$ cat src/rtl/ifu_pkg.sv
// Shared types and constants for the instruction fetch unit.
package ifu_pkg;

    typedef enum logic [1:0] {
        S_BOOT,
        S_FETCH,
        S_HOLD
    } fetch_state_t;

    typedef struct packed {
        logic [31:0] pc;
        logic [31:0] instr;
    } fetch_entry_t;

    localparam logic [31:0] NOP_INSTR = 32'h0000_0013;

endpackage

$ cat src/rtl/ifu_fifo.sv
// Return buffer for fetched {pc, instr} entries: synchronous FIFO with flush.
module ifu_fifo
    import ifu_pkg::*;
#(
    parameter int DEPTH = 4
) (
    input  logic                   clk,
    input  logic                   rst_n,
    input  logic                   flush,
    input  logic                   push,
    input  fetch_entry_t           push_data,
    input  logic                   pop,
    output fetch_entry_t           head,
    output logic [$clog2(DEPTH):0] count
);

    localparam int PW = $clog2(DEPTH);

    fetch_entry_t  mem [DEPTH];
    logic [PW-1:0] wr_ptr;
    logic [PW-1:0] rd_ptr;
    logic          do_push;
    logic          do_pop;

    // A flush discards the entry arriving in the same cycle as well.
    assign do_push = push && !flush;
    assign do_pop  = pop && !flush && (count != '0);
    assign head    = mem[rd_ptr];

    // Entry storage; reset contents are never presented as valid.
    always_ff @(posedge clk or negedge rst_n) begin
        if (!rst_n) begin
            for (int unsigned i = 0; i < DEPTH; i++) begin
                mem[i] <= '{pc: '0, instr: NOP_INSTR};
            end
        end else if (do_push) begin
            mem[wr_ptr] <= push_data;
        end
    end

    // Pointer and occupancy tracking; pointers wrap naturally (DEPTH is a power of 2).
    always_ff @(posedge clk or negedge rst_n) begin
        if (!rst_n) begin
            wr_ptr <= '0;
            rd_ptr <= '0;
            count  <= '0;
        end else if (flush) begin
            wr_ptr <= '0;
            rd_ptr <= '0;
            count  <= '0;
        end else begin
            if (do_push) wr_ptr <= wr_ptr + PW'(1);
            if (do_pop)  rd_ptr <= rd_ptr + PW'(1);
            count <= count + (PW+1)'(do_push) - (PW+1)'(do_pop);
        end
    end

endmodule

$ cat src/rtl/instr_fetch_unit.sv
// Instruction fetch unit: walks the fetch PC, issues fixed-latency BRAM reads,
// buffers returned words and hands {pc, instr} to the core over valid/ready.
// Optional feature macro: IFU_MISALIGN_CHECK_EN (sticky misaligned-redirect stop).
module instr_fetch_unit
    import ifu_pkg::*;
#(
    parameter logic [31:0] RESET_PC    = 32'h0000_0000,
    parameter int          ADDR_W      = 12,
    parameter int          MEM_LATENCY = 2,
    parameter int          FIFO_DEPTH  = 4
) (
    input  logic              clk_100mhz,
    input  logic              rst_in,
    input  logic              redirect_valid,
    input  logic [31:0]       redirect_pc,
    output logic [31:0]       instr_out,
    output logic [31:0]       pc_out,
    output logic              instr_valid_out,
    input  logic              instr_ready_in,
    output logic              imem_en_out,
    output logic [ADDR_W-1:0] imem_addr_out,
    input  logic [31:0]       imem_data_in
`ifdef IFU_MISALIGN_CHECK_EN
    ,
    output logic              misalign_out
`endif
);

    localparam int CW = $clog2(FIFO_DEPTH) + 1;

    fetch_state_t           state;
    fetch_state_t           state_next;
    logic [31:0]            fetch_pc;
    logic                   epoch;
    logic [MEM_LATENCY-1:0] pipe_valid;
    logic [MEM_LATENCY-1:0] pipe_epoch;
    logic [31:0]            pipe_pc [MEM_LATENCY];
    logic [CW-1:0]          fifo_count;
    fetch_entry_t           fifo_head;
    logic                   fifo_empty;
    logic                   issue;
    logic                   credit;
    logic                   push;
    logic                   pop;
    logic                   bad_redirect;
    logic                   halted;
    logic [31:0]            redirect_target;
    int unsigned            inflight;

`ifdef IFU_MISALIGN_CHECK_EN
    logic misalign;

    assign bad_redirect    = redirect_valid && (redirect_pc[1:0] != 2'b00);
    assign redirect_target = redirect_pc;
    assign halted          = misalign;
    assign misalign_out    = misalign;

    // Sticky misalign flag; only a later redirect (or reset) re-evaluates it.
    always_ff @(posedge clk_100mhz or negedge rst_in) begin
        if (!rst_in)             misalign <= 1'b0;
        else if (redirect_valid) misalign <= bad_redirect;
    end
`else
    assign bad_redirect    = 1'b0;
    assign redirect_target = redirect_pc & ~32'h3;
    assign halted          = 1'b0;
`endif

    // Reads issued but not yet returned, stale-epoch ones included (conservative credit).
    always_comb begin
        inflight = 0;
        for (int unsigned i = 0; i < MEM_LATENCY; i++) begin
            inflight += 32'(pipe_valid[i]);
        end
    end

    assign credit = (inflight + 32'(fifo_count)) < 32'(FIFO_DEPTH);

    // Next-state and issue decision; a redirect overrides everything that cycle.
    always_comb begin
        state_next = state;
        issue      = 1'b0;
        if (redirect_valid) begin
            state_next = bad_redirect ? S_HOLD : S_FETCH;
        end else begin
            case (state)
                S_BOOT:  state_next = S_FETCH;
                S_FETCH: begin
                    if (credit && !halted) issue = 1'b1;
                    else                   state_next = S_HOLD;
                end
                S_HOLD:  if (credit && !halted) state_next = S_FETCH;
                default: state_next = S_BOOT;
            endcase
        end
    end

    // State register.
    always_ff @(posedge clk_100mhz or negedge rst_in) begin
        if (!rst_in) state <= S_BOOT;
        else         state <= state_next;
    end

    // Fetch PC and epoch; a redirect restarts the stream and invalidates older reads.
    always_ff @(posedge clk_100mhz or negedge rst_in) begin
        if (!rst_in) begin
            fetch_pc <= RESET_PC;
            epoch    <= 1'b0;
        end else if (redirect_valid) begin
            fetch_pc <= redirect_target;
            epoch    <= ~epoch;
        end else if (issue) begin
            fetch_pc <= fetch_pc + 32'd4;
        end
    end

    // In-flight pipe: tail lines up with imem_data_in for the same read.
    always_ff @(posedge clk_100mhz or negedge rst_in) begin
        if (!rst_in) begin
            pipe_valid <= '0;
            pipe_epoch <= '0;
            for (int unsigned i = 0; i < MEM_LATENCY; i++) pipe_pc[i] <= '0;
        end else begin
            pipe_valid[0] <= issue;
            pipe_epoch[0] <= epoch;
            pipe_pc[0]    <= fetch_pc;
            for (int unsigned i = 1; i < MEM_LATENCY; i++) begin
                pipe_valid[i] <= pipe_valid[i-1];
                pipe_epoch[i] <= pipe_epoch[i-1];
                pipe_pc[i]    <= pipe_pc[i-1];
            end
        end
    end

    assign push = pipe_valid[MEM_LATENCY-1] && (pipe_epoch[MEM_LATENCY-1] == epoch);

    ifu_fifo #(
        .DEPTH(FIFO_DEPTH)
    ) u_fifo (
        .clk      (clk_100mhz),
        .rst_n    (rst_in),
        .flush    (redirect_valid),
        .push     (push),
        .push_data('{pc: pipe_pc[MEM_LATENCY-1], instr: imem_data_in}),
        .pop      (pop),
        .head     (fifo_head),
        .count    (fifo_count)
    );

    assign fifo_empty      = (fifo_count == '0);
    assign instr_valid_out = !fifo_empty && !redirect_valid;
    assign pop             = instr_valid_out && instr_ready_in;
    assign pc_out          = fifo_empty ? RESET_PC : fifo_head.pc;
    assign instr_out       = fifo_empty ? '0 : fifo_head.instr;
    assign imem_en_out     = issue;
    assign imem_addr_out   = fetch_pc[ADDR_W+1:2];

endmodule

$ cat config.mk
export PLATFORM = ihp-sg13g2
export DESIGN_NAME = instr_fetch_unit
export DESIGN_NICKNAME = d
export VERILOG_FILES = /design/src/rtl/ifu_pkg.sv /design/src/rtl/ifu_fifo.sv /design/src/rtl/instr_fetch_unit.sv
export SDC_FILE = /design/constraint.sdc
export NUM_CORES = 1
export LEC_CHECK = 0
export BUFFER_PORTS_ARGS = -buffer_cell sg13g2_buf_2
export CAP_MARGIN = 20
export CELL_PAD_IN_SITES_DETAIL_PLACEMENT = 1
export CELL_PAD_IN_SITES_GLOBAL_PLACEMENT = 1
export CORE_MARGIN = 22
export CORE_UTILIZATION = 44
export CTS_CLUSTER_DIAMETER = 40
export DETAILED_ROUTE_END_ITERATION = 8
export PLACE_DENSITY_LB_ADDON = 0.05
export SYNTH_ARGS = -nofsm -noshare
export SYNTH_HDL_FRONTEND = slang
export SYNTH_HIERARCHICAL = 1
export SYNTH_SLANG_ARGS = --single-unit
$ cat constraint.sdc
create_clock -name clk_100mhz -period 1.4 [get_ports clk_100mhz]
set_input_delay 0.07 -clock clk_100mhz [delete_from_list [all_inputs] [get_ports clk_100mhz]]
set_output_delay 0.07 -clock clk_100mhz [all_outputs]
set_load 0.005 [all_outputs]
# After elaboration in Yosys (flattened, before gate mapping)
# Cells that the tools add are included.
# word_totals
ff_bits,366
elab_cells,75
inputBits,68
output_inout_bits,78
# op_classes
n_mux,22
n_bitwise,3
n_eq_ne,5
reduce_logical,16
addsub,7
order_cmp,4
# op_table
cell,n
$bwmux W256,1
$mux W64,3
$bmux W64 S2,1
$demux W64 S2,1
$mux W32,4
$add A32 B3 Y32 const B,1
$mux W2,7
$logic_and A1 B1 Y1,7
$ge A3 B3 Y1 const B,2
$ne A3 B3 Y1 const B,2
$not A2 Y3,2
$pmux W2 S3,1
$reduce_bool A2 Y1,3
$add A2 B1 Y2 const B,2
$add A2 B3 Y4,1
$lt A4 B3 Y1 const B,1
$add A3 B1 Y3,1
$logic_not A3 Y1,1
$lt A3 B1 Y1 const B,1
$mux W1,3
$mux W3,1
$reduce_bool A3 Y1,1
$sub A3 B1 Y3,1
$add A1 B1 Y2,1
7 further kinds,8

# Logic depth before layout (Yosys ltp)
# Gate-level depths: netlist (run 1).
# logic_depth
depth_word,8
ltp_mapped,10
depth_no_buf,7

# By module
# The synthesis (run 1) kept the hierarchy.
# modules_own_cells
mod,cells_each,area_per_inst_um2,instances,seq_area_each_um2
ifu_fifo,691,21243.0,1,12884.1
instr_fetch_unit,422,7739.6,1,4751.9

# Worst setup path after synthesis (run 1)
# No wires, ideal clock.
# synth_timing
kind,register -> register
start,register fetch_pc[4]
end,register fetch_pc[20]
t_arrival_ns,1.118
path_slack_ns,0.161
setup_time_ns,0.121
required_ns,1.279
stages_incl_launch_ff,9
synth_period_minus_slack_ns,1.239
path_buffers,3
cell_sequence,dfrbpq_1 > and4_1 > buf_2 > and4_1 > buf_2 > and4_1 > buf_8 > a21oi_1 > nand2b_1
# synth_via
elab_chain_len,3
# synth_rtl
item,line,source
start: declaration,instr_fetch_unit.sv:33,logic [31:0] fetch_pc;
start signal: assignment,instr_fetch_unit.sv:110,fetch_pc <= redirect_target;
start signal: assignment,instr_fetch_unit.sv:113,fetch_pc <= fetch_pc + 32'd4;
$add A32 B3 Y32,instr_fetch_unit.sv:113,
$mux W32,instr_fetch_unit.sv:112,end else if (issue) begin
$mux W32,instr_fetch_unit.sv:109,end else if (redirect_valid) begin
# Every way passes these cells. The select of a mux whose other input is x is not followed.
# A chain may end at the register's enable or synchronous reset.

==> flow_summary_export.csv, run 1 <==
group,metric,value,unit
layout,fin_area,38500,um^2
route,first_pass_iters,4,
synth,synth_top_area_cell,"dfrbpq_1",
grt,gr-usage-metal3,13.5,%
place,io_buffer_count,143,
synth,yosysTopAreaCellShare,60.9,%
synth,synth_seq_area_share,60.9,%
grt,track_usage,8.40,%
clock_network,cts_tree,"done",
power,power,41.0,mW
clock_network,cts_made_buffers,92,
clock_network,cts_buffer_depth,3,
route,detail-route-antenna-nets,0,
floorplan,std_cell_rows,67,
layout,area_delta_synth_final,32.8,%
critical_path,cp.arrival,1.28,ns
critical_path,endpoint_kind,"primary output",
grt,grt_overflow,0,
synth,synth_cell_types,37,
layout,fin_cells,1635,
job,maxCapViolCount,0,
clock_network,clk_latency,0.40,ns
floorplan,n_tap_cell,0,
power,powerDensity,1060,nW/um^2
place,dp_slack,-0.00179,ns
outcome,status,"complete, but fails checks",
floorplan,coreArea,64900,um^2
timing,drv_fanout,1,
synth,synth.cell_area,29000,um^2
layout,diodes,0,
critical_path,crit_path_start_kind,"flip-flop",
grt,gr-usage-metal4,0,%
route,drt_iter0_drc,261,
clock_network,cts-htree-levels,4,
synth,ys_seq_elements,360,
layout,nNetsFinal,1649,
floorplan,initial_core_util,44.6,%
min_path,holdPathStages,3,
route,wl_metal2,31900,um
grt,top_usage_layer,"Metal2",
critical_path,ff2ff_path_depth,9,
place,gp_congestion,0.498,
timing,fin_ws,0.0455,ns
critical_path,crit_path_max_fanout,6,
place,placed_cell_area,31300,um^2
timing,setup_viol,0,
route,wl_per_cell,35.2,um
route,wl_metal3,25300,um
clock_network,cts_sinks,360,
timing,fmaxAchievable,0.738,GHz
grt,antenna_found_initial,0,
grt,grt_pass1_vias,11600,
critical_path,crit_type,"reg -> out",
route,vias,10200,
critical_path,required,1.33,ns
outcome,violations,"fanout limit",
route,drt-total-wl,57600,um
timing,rsz0062_at_grt,"yes",
timing,fin_crit_sh,96.7,%
grt,grt_pass1_wl,87600,um
place,dp_hpwl,41500,um
layout,layout_common_cells,"dfrbpq_1 (352), mux2_1 (251), buf_2 (177), buf_1 (140), buf_16 (111)",
clock_network,clk_pin_slew,0.02,ns
layout,post-route-util,59.3,%
timing,period_minus_slack,1.35,ns
timing,clock_skew,0.00470,ns
min_path,holdCritPathClass,"in -> reg",
synth,syn_area_per_cell,26.0,um^2
floorplan,die_area,90400,um^2
route,avgViaCountPerCell,6.22,
timing,finalHoldViolCount,0,
floorplan,die_h,301,um
route,wl_metal4,347,um
timing,relSlewSlack,88.1,%
grt,grt_max_degree,17,
power,leakage,1900,nW
synth,postSynthCellCount,1113,
power,ir_worst_vdd,0.0163,V
clock_network,cts-root-buf,"buf_8",
floorplan,num_io_pins,146,
route,drc,0,
place,dp_cells,1398,
grt,use_metal2,20.8,%
timing,worst_pin_slew,0.299,ns
synth,synth.area.top_cells,"dfrbpq_1 (61%), mux2_1 (16%), mux4_1 (8.4%), nor2b_1 (2.3%), buf_8 (2.1%)",
layout,layout_commonest_cell,"dfrbpq_1",
layout,layout-drive-gt1-share,26.1,%
timing,finalMaxSlewViolations,0,
synth,yosysWarnings,4,
floorplan,dieWidth,301,um
[cell type report]
cell class / instances / area, um^2
fill: 3487 / 26400
sequential: 360 / 17700
multi-input combinational: 640 / 10200
timing repair buffer: 448 / 5170
clock buffer: 116 / 4980
clock inverter: 32 / 252
inverter: 31 / 180
tie: 8 / 58.1
[flip-flops by register name, indices dropped and copies added, names as in the netlist]
register	flops
epoch	1
fetch_pc	30
pipe_epoch	2
pipe_pc	60
pipe_valid	2
state	2
u_fifo/count	3
u_fifo/mem	256
u_fifo/rd_ptr	2
u_fifo/wr_ptr	2
[worst max-delay path, stage by stage (launching register included)]
cell and delay, ns:
dfrbpq_2 0.23, buf_8 0.12, buf_16 0.09, mux4_1 0.26, nor2b_2 0.10, buf_2 0.07
[worst paths after layout]
check	endpoint	slack, ns	start
max in group asynchronous	fetch_pc[17]$_DFFE_PN0P_	0.83	rst_in
setup reg to reg	u_fifo/mem[216]$_DFFE_PN0P_	0.07	epoch$_DFFE_PN0P_
hold reg to reg	pipe_pc[19]$_DFF_PN0_	0.19	pipe_pc[51]$_DFF_PN0_
hold / removal	u_fifo/count[1]$_DFF_PN0_	0.07	redirect_valid
min in group asynchronous	u_fifo/mem[191]$_DFFE_PN0P_	0.12	rst_in
setup / recovery	pc_out[26]	0.05	u_fifo/rd_ptr[0]$_DFFE_PN0P_
[through the flow]
step                hold slack, ns  setup TNS [ns]
global placement             0.184         -0.0125
finish                      0.0705               0
global route                0.0674           -1.97
detailed placement           0.185        -0.00336
floorplan                    0.142               0
CTS                         0.0401          -0.211
[what timing repair did]
action | in CTS | in global routing
setup endpoints to repair | 74 | 218
pin swaps | 2 | 8
gates resized for setup | 55 | 63
hold buffers | 63 | 0
setup buffers | 6 | 20
endpoints found under the hold margin | 159 | 0
[report_power, final]
part	switching, mW	internal (mW)
Clock	4.25	11.5
Sequential	1.07	18.0
Combinational	2.19	3.96
Total	7.50	33.5
[Yosys cell counts]
cell type / count
nor4_2: 1
dfrbpq_1: 360
nor3_1: 11
nand2b_2: 1
nand2_1: 46
inv_2: 1
or4_1: 1
nor2_1: 29
and4_1: 6
or2_1: 3
o21ai_1: 37
inv_1: 30
mux4_1: 64
buf_1: 37
nand3b_1: 1
nand2b_1: 2
a221oi_1: 1
and3_1: 5
a21oi_1: 21
nor3_2: 2
xor2_1: 3
tielo: 1
a21oi_2: 1
or3_1: 4
mux2_1: 251
buf_4: 5
buf_16: 1
nor2b_1: 73
nor4_1: 8
buf_8: 26
a21o_1: 2
xnor2_1: 8
buf_2: 12
nand4_1: 12
a22oi_1: 19
nand3_1: 19
and2_1: 9
[cell families after synthesis]
group                  after synthesis  synth area share (%)
XOR/XNOR                            11                 0.551
AND/OR/NAND/NOR                    233                  7.32
multiplexers                       315                  24.1
buffers and inverters              112                  4.41
flip-flops                         360                  60.9
other                                1                0.0250
AO/OA/AOI/OAI                       81                  2.71
[layer usage]
| layer | vias up | share of wire (%) |
|---|---|---|
| Metal5 | - | 0 |
| Metal2 | 4768 | 55 |
| Metal4 | 0 | 0.60 |
| Metal3 | 40 | 44 |
| Metal1 | 5360 | - |
(Power assumes the default switching activity.)
==> run 2: changes to the inputs <==
--- a/config.mk
+++ b/config.mk
@@ -10,7 +10,7 @@
 export CELL_PAD_IN_SITES_DETAIL_PLACEMENT = 1
 export CELL_PAD_IN_SITES_GLOBAL_PLACEMENT = 1
 export CORE_MARGIN = 22
-export CORE_UTILIZATION = 44
+export CORE_UTILIZATION = 51
 export CTS_CLUSTER_DIAMETER = 40
 export DETAILED_ROUTE_END_ITERATION = 8
 export PLACE_DENSITY_LB_ADDON = 0.05
==> flow_summary_export.csv, run 2 (synthesized netlist as in run 1, its figures left out) <==
group,metric,value,unit
outcome,status,"complete, but fails checks",
outcome,violations,"fanout limit",
layout,multiInputGateArea,10200,um^2
clock_network,clk_latency,0.39,ns
place,dp_hpwl,39900,um
critical_path,crit_type,"reg -> reg",
clock_network,cts-root-buf,"buf_8",
route,vias,10100,
clock_network,cts_sinks,360,
critical_path,crit_path_max_fanout,5,
timing,finalMaxSlewViolations,0,
power,p_seq_share,49.7,%
layout,layout_common_cells,"dfrbpq_1 (354), mux2_1 (251), buf_2 (202), buf_1 (112), buf_16 (88)",
timing,rsz0062_at_grt,"yes",
route,drc,0,
timing,holdWs,0.0558,ns
critical_path,cp_top_family,"simple AND/OR/NAND/NOR gates",
critical_path,path_buf_inv,3,
clock_network,cts_buffer_depth,3,
critical_path,critPathMostFrequentCell,"buf_2",
clock_network,clk_pin_slew,0.02,ns
route,wl_per_cell,35.5,um
timing,relSlewSlack,89.7,%
floorplan,dieWidth,282,um
floorplan,n_tap_cell,0,
layout,nNetsFinal,1628,
critical_path,endpoint_kind,"flip-flop",
route,first_pass_iters,6,
power,p_sw,7.12,mW
route,detail-route-antenna-nets,0,
power,powerDensity,1030,nW/um^2
layout,largest_reg_flops,256,
route,drt_iter0_drc,375,
power,power,38.5,mW
place,dp_slack,-0.00603,ns
clock_network,cts_tree,"done",
critical_path,required,1.66,ns
power,intPower,31.4,mW
power,swShare,18.5,%
power,p_clk_share,34.5,%
power,pwr-share-comb,15.7,%
floorplan,die_area,79700,um^2
layout,nFillCells,2802,
timing,worst_pin_slew,0.258,ns
min_path,holdCritPathClass,"in -> reg",
place,gp_congestion,0.505,
critical_path,path_cells,"buf_1 > and3_1 > and4_1 > buf_2 > nand4_1 > buf_2 > o21ai_1 > nand2_1",
timing,drv_fanout,1,
grt,antenna_found_initial,0,
critical_path,cpPeakStageDelay,0.20,ns
floorplan,coreArea,55800,um^2
timing,tns,0,ns
grt,grt_overflow,0,
layout,layout-drive-gt1-share,25.2,%
timing,period_minus_slack,1.37,ns
timing,fmaxAchievable,0.732,GHz
timing,fin_crit_sh,97.6,%
power,leakage,1380,nW
layout,diodes,0,
grt,track_usage,9.18,%
place,io_buffer_count,143,
floorplan,initial_core_util,51.9,%
route,drt-total-wl,56700,um
layout,regArea,17600,um^2
floorplan,std_cell_rows,62,
floorplan,die_h,282,um
critical_path,cp.arrival,1.63,ns
clock_network,cts-htree-levels,4,
timing,fin_ws,0.0338,ns
critical_path,cp_slowest_cell,"dfrbpq_1",
power,ir_worst_vdd,0.0199,V
clock_network,cts_made_buffers,81,
route,avgViaCountPerCell,6.34,
floorplan,num_io_pins,146,
layout,max_flop_register,"u_fifo/mem",
timing,finalHoldViolCount,0,
grt,grt_pass1_vias,11600,
grt,grt_pass1_wl,86800,um
layout,layout_commonest_cell,"dfrbpq_1",
timing,clock_skew,0.00552,ns
grt,grt_max_degree,17,
layout,reg_top3,"u_fifo/mem: 256 flops, pipe_pc: 60 flops, fetch_pc: 30 flops",
layout,area_delta_synth_final,28.9,%
job,maxCapViolCount,0,
critical_path,crit_path_start_kind,"flip-flop",
timing,setup_viol,0,
run 2: metrics by stage:
step,utilization (%),std cells,instance area [um^2]
finish,67.0,1599,37400
global route,67.0,1599,37400
CTS,66.2,1590,36900
detailed placement,56.1,1399,31300
global placement,56.1,1397,31300
floorplan,-,1120,29000
run 2: path summary, 6_finish.rpt:
check                           slack (ns)                     from  cells past startpoint                           end
worst min register to register        0.19    pipe_pc[45]$_DFF_PN0_                      0         pipe_pc[13]$_DFF_PN0_
worst max register to register        0.03  fetch_pc[7]$_DFFE_PN0P_                      8      fetch_pc[21]$_DFFE_PN0P_
min in group asynchronous             0.35                   rst_in                      2      fetch_pc[19]$_DFFE_PN0P_
worst max-delay path                  0.03  fetch_pc[7]$_DFFE_PN0P_                      8      fetch_pc[21]$_DFFE_PN0P_
max in group asynchronous             0.49                   rst_in                      6  u_fifo/wr_ptr[1]$_DFFE_PN0P_
worst min-delay path                  0.06           instr_ready_in                      4     u_fifo/count[1]$_DFF_PN0_
run 2: what timing repair did:
action                                  in CTS  in global routing
cloned                                       0                  0
endpoints found under the hold margin      160                  0
setup buffers                                6                  9
endpoints found under the setup margin      75                256
resized for setup                           40                 70
hold buffers                                63                  0
pin swaps                                    2                  8
run 2: final cells by class:
type / instances / share of cell area (%)
multi-input combinational: 640 / 27.2
tie: 8 / 0.155
timing repair buffer: 438 / 13.4
sequential: 360 / 47.2
clock inverter: 27 / 0.539
clock buffer: 95 / 11.0
inverter: 31 / 0.456
run 2: routing by layer:
| metal | track usage (%) | wire (um) | share of wire [%] | vias up |
|---|---|---|---|---|
| Metal5 | 0 | 0 | 0 | - |
| Metal1 | - | - | - | 5293 |
| Metal3 | 14.5 | 24400 | 43 | 78 |
| Metal2 | 23.1 | 32000 | 56 | 4761 |
| Metal4 | 0.00536 | 364 | 0.64 | 0 |
run 2: worst register-to-register path, stage by stage (launching register included):
cell and delay, ns:
dfrbpq_1 0.20, buf_1 0.12, and3_1 0.17, and4_1 0.20, buf_2 0.12, nand4_1 0.12, buf_2 0.13, o21ai_1 0.10
nand2_1 0.08
run 2: power groups by stage:
| stage | logic, mW | clock network, mW | registers (mW) |
|---|---|---|---|
| 4_1_cts | 5.91 | 13.4 | 19.2 |
| 2_1_floorplan | 3.87 | 0 | 18.8 |
| 5_1_grt | 6.60 | 13.8 | 19.4 |
| 3_5_place_dp | 5.59 | 0 | 19.2 |
| 6_report | 6.06 | 13.3 | 19.2 |
| 3_3_place_gp | 5.48 | 0 | 19.1 |
==> run 3: changes to the inputs <==
--- a/config.mk
+++ b/config.mk
@@ -5,15 +5,18 @@
 export SDC_FILE = /design/constraint.sdc
 export NUM_CORES = 1
 export LEC_CHECK = 0
+export ABC_AREA = 1
 export BUFFER_PORTS_ARGS = -buffer_cell sg13g2_buf_2
 export CAP_MARGIN = 20
 export CELL_PAD_IN_SITES_DETAIL_PLACEMENT = 1
 export CELL_PAD_IN_SITES_GLOBAL_PLACEMENT = 1
 export CORE_MARGIN = 22
-export CORE_UTILIZATION = 51
+export CORE_UTILIZATION = 48
 export CTS_CLUSTER_DIAMETER = 40
 export DETAILED_ROUTE_END_ITERATION = 8
+export GPL_ROUTABILITY_DRIVEN = 0
 export PLACE_DENSITY_LB_ADDON = 0.05
+export SLEW_MARGIN = 20
 export SYNTH_ARGS = -nofsm -noshare
 export SYNTH_HDL_FRONTEND = slang
 export SYNTH_HIERARCHICAL = 1
==> flow_summary_export.csv, run 3 <==
group,metric,value,unit
outcome,status,"complete, but fails checks",
outcome,violations,"fanout limit, setup timing",
synth,postSynthCellCount,1664,
critical_path,critPathMostFrequentCell,"nor3_2",
route,wl_metal3,31500,um
layout,nNetsFinal,2326,
clock_network,cts_buffer_depth,3,
synth,yosysMostFrequentCell,"nand2_1",
timing,finalMaxSlewViolations,0,
floorplan,die_h,290,um
route,wl_metal4,3300,um
synth,syn_area_per_cell,17.4,um^2
synth,synth_cell_types,32,
synth,synthTopCellsByCount,"nand2_1 (406), dfrbpq_1 (360), o21ai_1 (292), a21oi_1 (134), inv_1 (98)",
route,vias,15200,
floorplan,n_tap_cell,0,
timing,fin_ws,-0.898,ns
critical_path,worstReg2RegStart,"fetch_pc[2]$_DFFE_PN0P_",
timing,rsz0062_at_grt,"yes",
critical_path,crit_path_start_kind,"flip-flop",
grt,grt_overflow,0,
route,drc,0,
layout,post-route-util,72.7,%
critical_path,timing.rr.end,"fetch_pc[31]$_DFFE_PN0P_",
layout,largest_reg_flops,256,
floorplan,num_io_pins,146,
synth,synth_seq_area_share,61.0,%
timing,fin_crit_sh,164,%
floorplan,dieWidth,290,um
route,first_pass_iters,5,
route,drt-total-wl,82900,um
clock_network,cts_sinks,360,
synth,synth.area.top_cells,"dfrbpq_1 (61%), nand2_1 (10%), o21ai_1 (9.2%), a21oi_1 (4.2%), a22oi_1 (3.3%)",
synth,yosysTopAreaCellShare,61.0,%
timing,worst_pin_slew,0.268,ns
synth,yosysWarnings,4,
floorplan,std_cell_rows,64,
route,wl_metal2,48100,um
layout,area_delta_synth_final,49.0,%
synth,ys_seq_elements,360,
floorplan,coreArea,59300,um^2
clock_network,cts_made_buffers,87,
layout,max_flop_register,"u_fifo/mem",
route,drt_iter0_drc,1038,
layout,fin_cells,2317,
grt,grt_pass1_wl,111000,um
critical_path,crit_type,"reg -> reg",
layout,layout_common_cells,"dfrbpq_1 (351), nand2_1 (320), o21ai_1 (292), buf_2 (208), buf_1 (198)",
critical_path,crit_start,"fetch_pc[2]$_DFFE_PN0P_",
critical_path,ff2ff_path_depth,17,
grt,grt_max_degree,17,
floorplan,die_area,83800,um^2
job,maxCapViolCount,0,
clock_network,clk_pin_slew,0.02,ns
synth,synth.cell_area,28900,um^2
clock_network,cts_tree,"done",
timing,tns,-18.26,ns
place,dp_hpwl,45000,um
power,ir_worst_vdd,0.0260,V
critical_path,endpoint,"fetch_pc[31]$_DFFE_PN0P_",
place,dp_cells,2009,
critical_path,cp.depth,17,
timing,fmaxAchievable,0.435,GHz
min_path,holdCritPathClass,"in -> async",
critical_path,cp_slowest_cell,"dfrbpq_2",
grt,grt_pass1_vias,15000,
grt,track_usage,11.1,%
timing,setup_viol,164,
timing,finalHoldViolCount,0,
critical_path,crit_path_max_fanout,3,
power,power,40.8,mW
critical_path,cp_top_family,"simple AND/OR/NAND/NOR gates",
critical_path,path_buf_inv,1,
timing,clock_skew,0.00794,ns
critical_path,required,1.69,ns
layout,layout-drive-gt1-share,32.9,%
power,powerDensity,946,nW/um^2
route,detail-route-antenna-nets,0,
clock_network,cts-htree-levels,4,
layout,layout_commonest_cell,"dfrbpq_1",
synth,synth_ff_type,"dfrbpq_1",
clock_network,cts-root-buf,"buf_8",
critical_path,cpPeakStageDelay,0.19,ns
critical_path,path_cells,"nand2_2 > nor3_2 > nand4_1 > nor3_2 > nand4_1 > buf_2 > nor3_2 > nand4_1 > nor3_2 > nand3_1 > nor3_2 > nand3_1 > nor3_2 > nand2_2 > nand2_2 > nand3_1 > nand2_1",
synth,synth_top_area_cell,"dfrbpq_1",
layout,diodes,0,
timing,period_minus_slack,2.30,ns
route,avgViaCountPerCell,6.58,
critical_path,reg2reg_slack,-0.90,ns
route,top_layer_used,"Metal5",
timing,relSlewSlack,89.3,%
power,leakage,1230,nW
place,io_buffer_count,143,
floorplan,initial_core_util,48.8,%
grt,antenna_found_initial,0,
timing,holdWs,0.0408,ns
layout,reg_top3,"u_fifo/mem: 256 flops, pipe_pc: 60 flops, fetch_pc: 30 flops",
clock_network,clk_latency,0.41,ns
critical_path,endpoint_kind,"flip-flop",
timing,drv_fanout,1,
critical_path,cp.arrival,2.59,ns
route,wl_per_cell,35.8,um
-- run 3: cells by family after synthesis --
kind of cell	share of synthesized area (%)
flip-flops	61.0
XOR/XNOR	0.803
multiplexers	0.257
other	0.0251
AND/OR/NAND/NOR	14.6
AO/OA/AOI/OAI	16.7
buffers and inverters	6.65
-- run 3: through the flow --
stage / setup slack (ns) / instance area (um^2)
2_1_floorplan: -0.972 / 29000
3_3_place_gp: -0.654 / 31900
3_5_place_dp: -0.728 / 31900
4_1_cts: -0.708 / 40800
5_1_grt: -1.06 / 43100
6_report: -0.898 / 43100
-- run 3: final cells by class --
type | instances | area (um^2)
Fill cell | 3224 | 16200
Multi-Input combinational cell | 1075 | 10300
Sequential cell | 360 | 17700
Tie cell | 2 | 14.5
Inverter | 98 | 550
Timing Repair Buffer | 634 | 9430
Clock buffer | 113 | 4850
Clock inverter | 35 | 269
-- run 3: worst reg2reg max path, stage by stage (launching register included) --
cell,delay (ns)
dfrbpq_2,0.19
nand2_2,0.07
nor3_2,0.09
nand4_1,0.17
nor3_2,0.14
nand4_1,0.17
buf_2,0.13
nor3_2,0.11
nand4_1,0.17
nor3_2,0.13
nand3_1,0.12
nor3_2,0.11
nand3_1,0.18
nor3_2,0.16
nand2_2,0.10
nand2_2,0.04
nand3_1,0.06
nand2_1,0.04
-- run 3: metal layers --
layer   GRT usage (%)  up-vias
Metal5              0        -
Metal4          0.359        6
Metal3           16.0      464
Metal2           29.6     7647
Metal1              -     7122
-- run 3: repair_timing --
action                                 CTS  global route
endpoints found under the hold margin  161             0
pin swaps                               60            96
setup buffers                           64            98
resized for setup                      314           303
hold buffers                            64             0
setup endpoints to repair              214           289
-- run 3: worst min-delay path by stage --
stage / start / endpoint / cells past startpoint
6_report: rst_in / pipe_pc[10]$_DFF_PN0_ / 2
5_1_grt: rst_in / pipe_pc[10]$_DFF_PN0_ / 2
2_1_floorplan: redirect_valid / u_fifo/count[0]$_DFF_PN0_ / 1
4_1_cts: rst_in / pipe_pc[10]$_DFF_PN0_ / 2
3_5_place_dp: pipe_pc[44]$_DFF_PN0_ / pipe_pc[12]$_DFF_PN0_ / 0
3_3_place_gp: pipe_pc[49]$_DFF_PN0_ / pipe_pc[17]$_DFF_PN0_ / 0
-- run 3: power by group --
group          switching, mW  total [mW]  internal, mW
clock                   4.45        15.6          11.2
combinational           3.06        5.85          2.79
sequential              1.32        19.3          18.0
total                   8.83        40.8          32.0
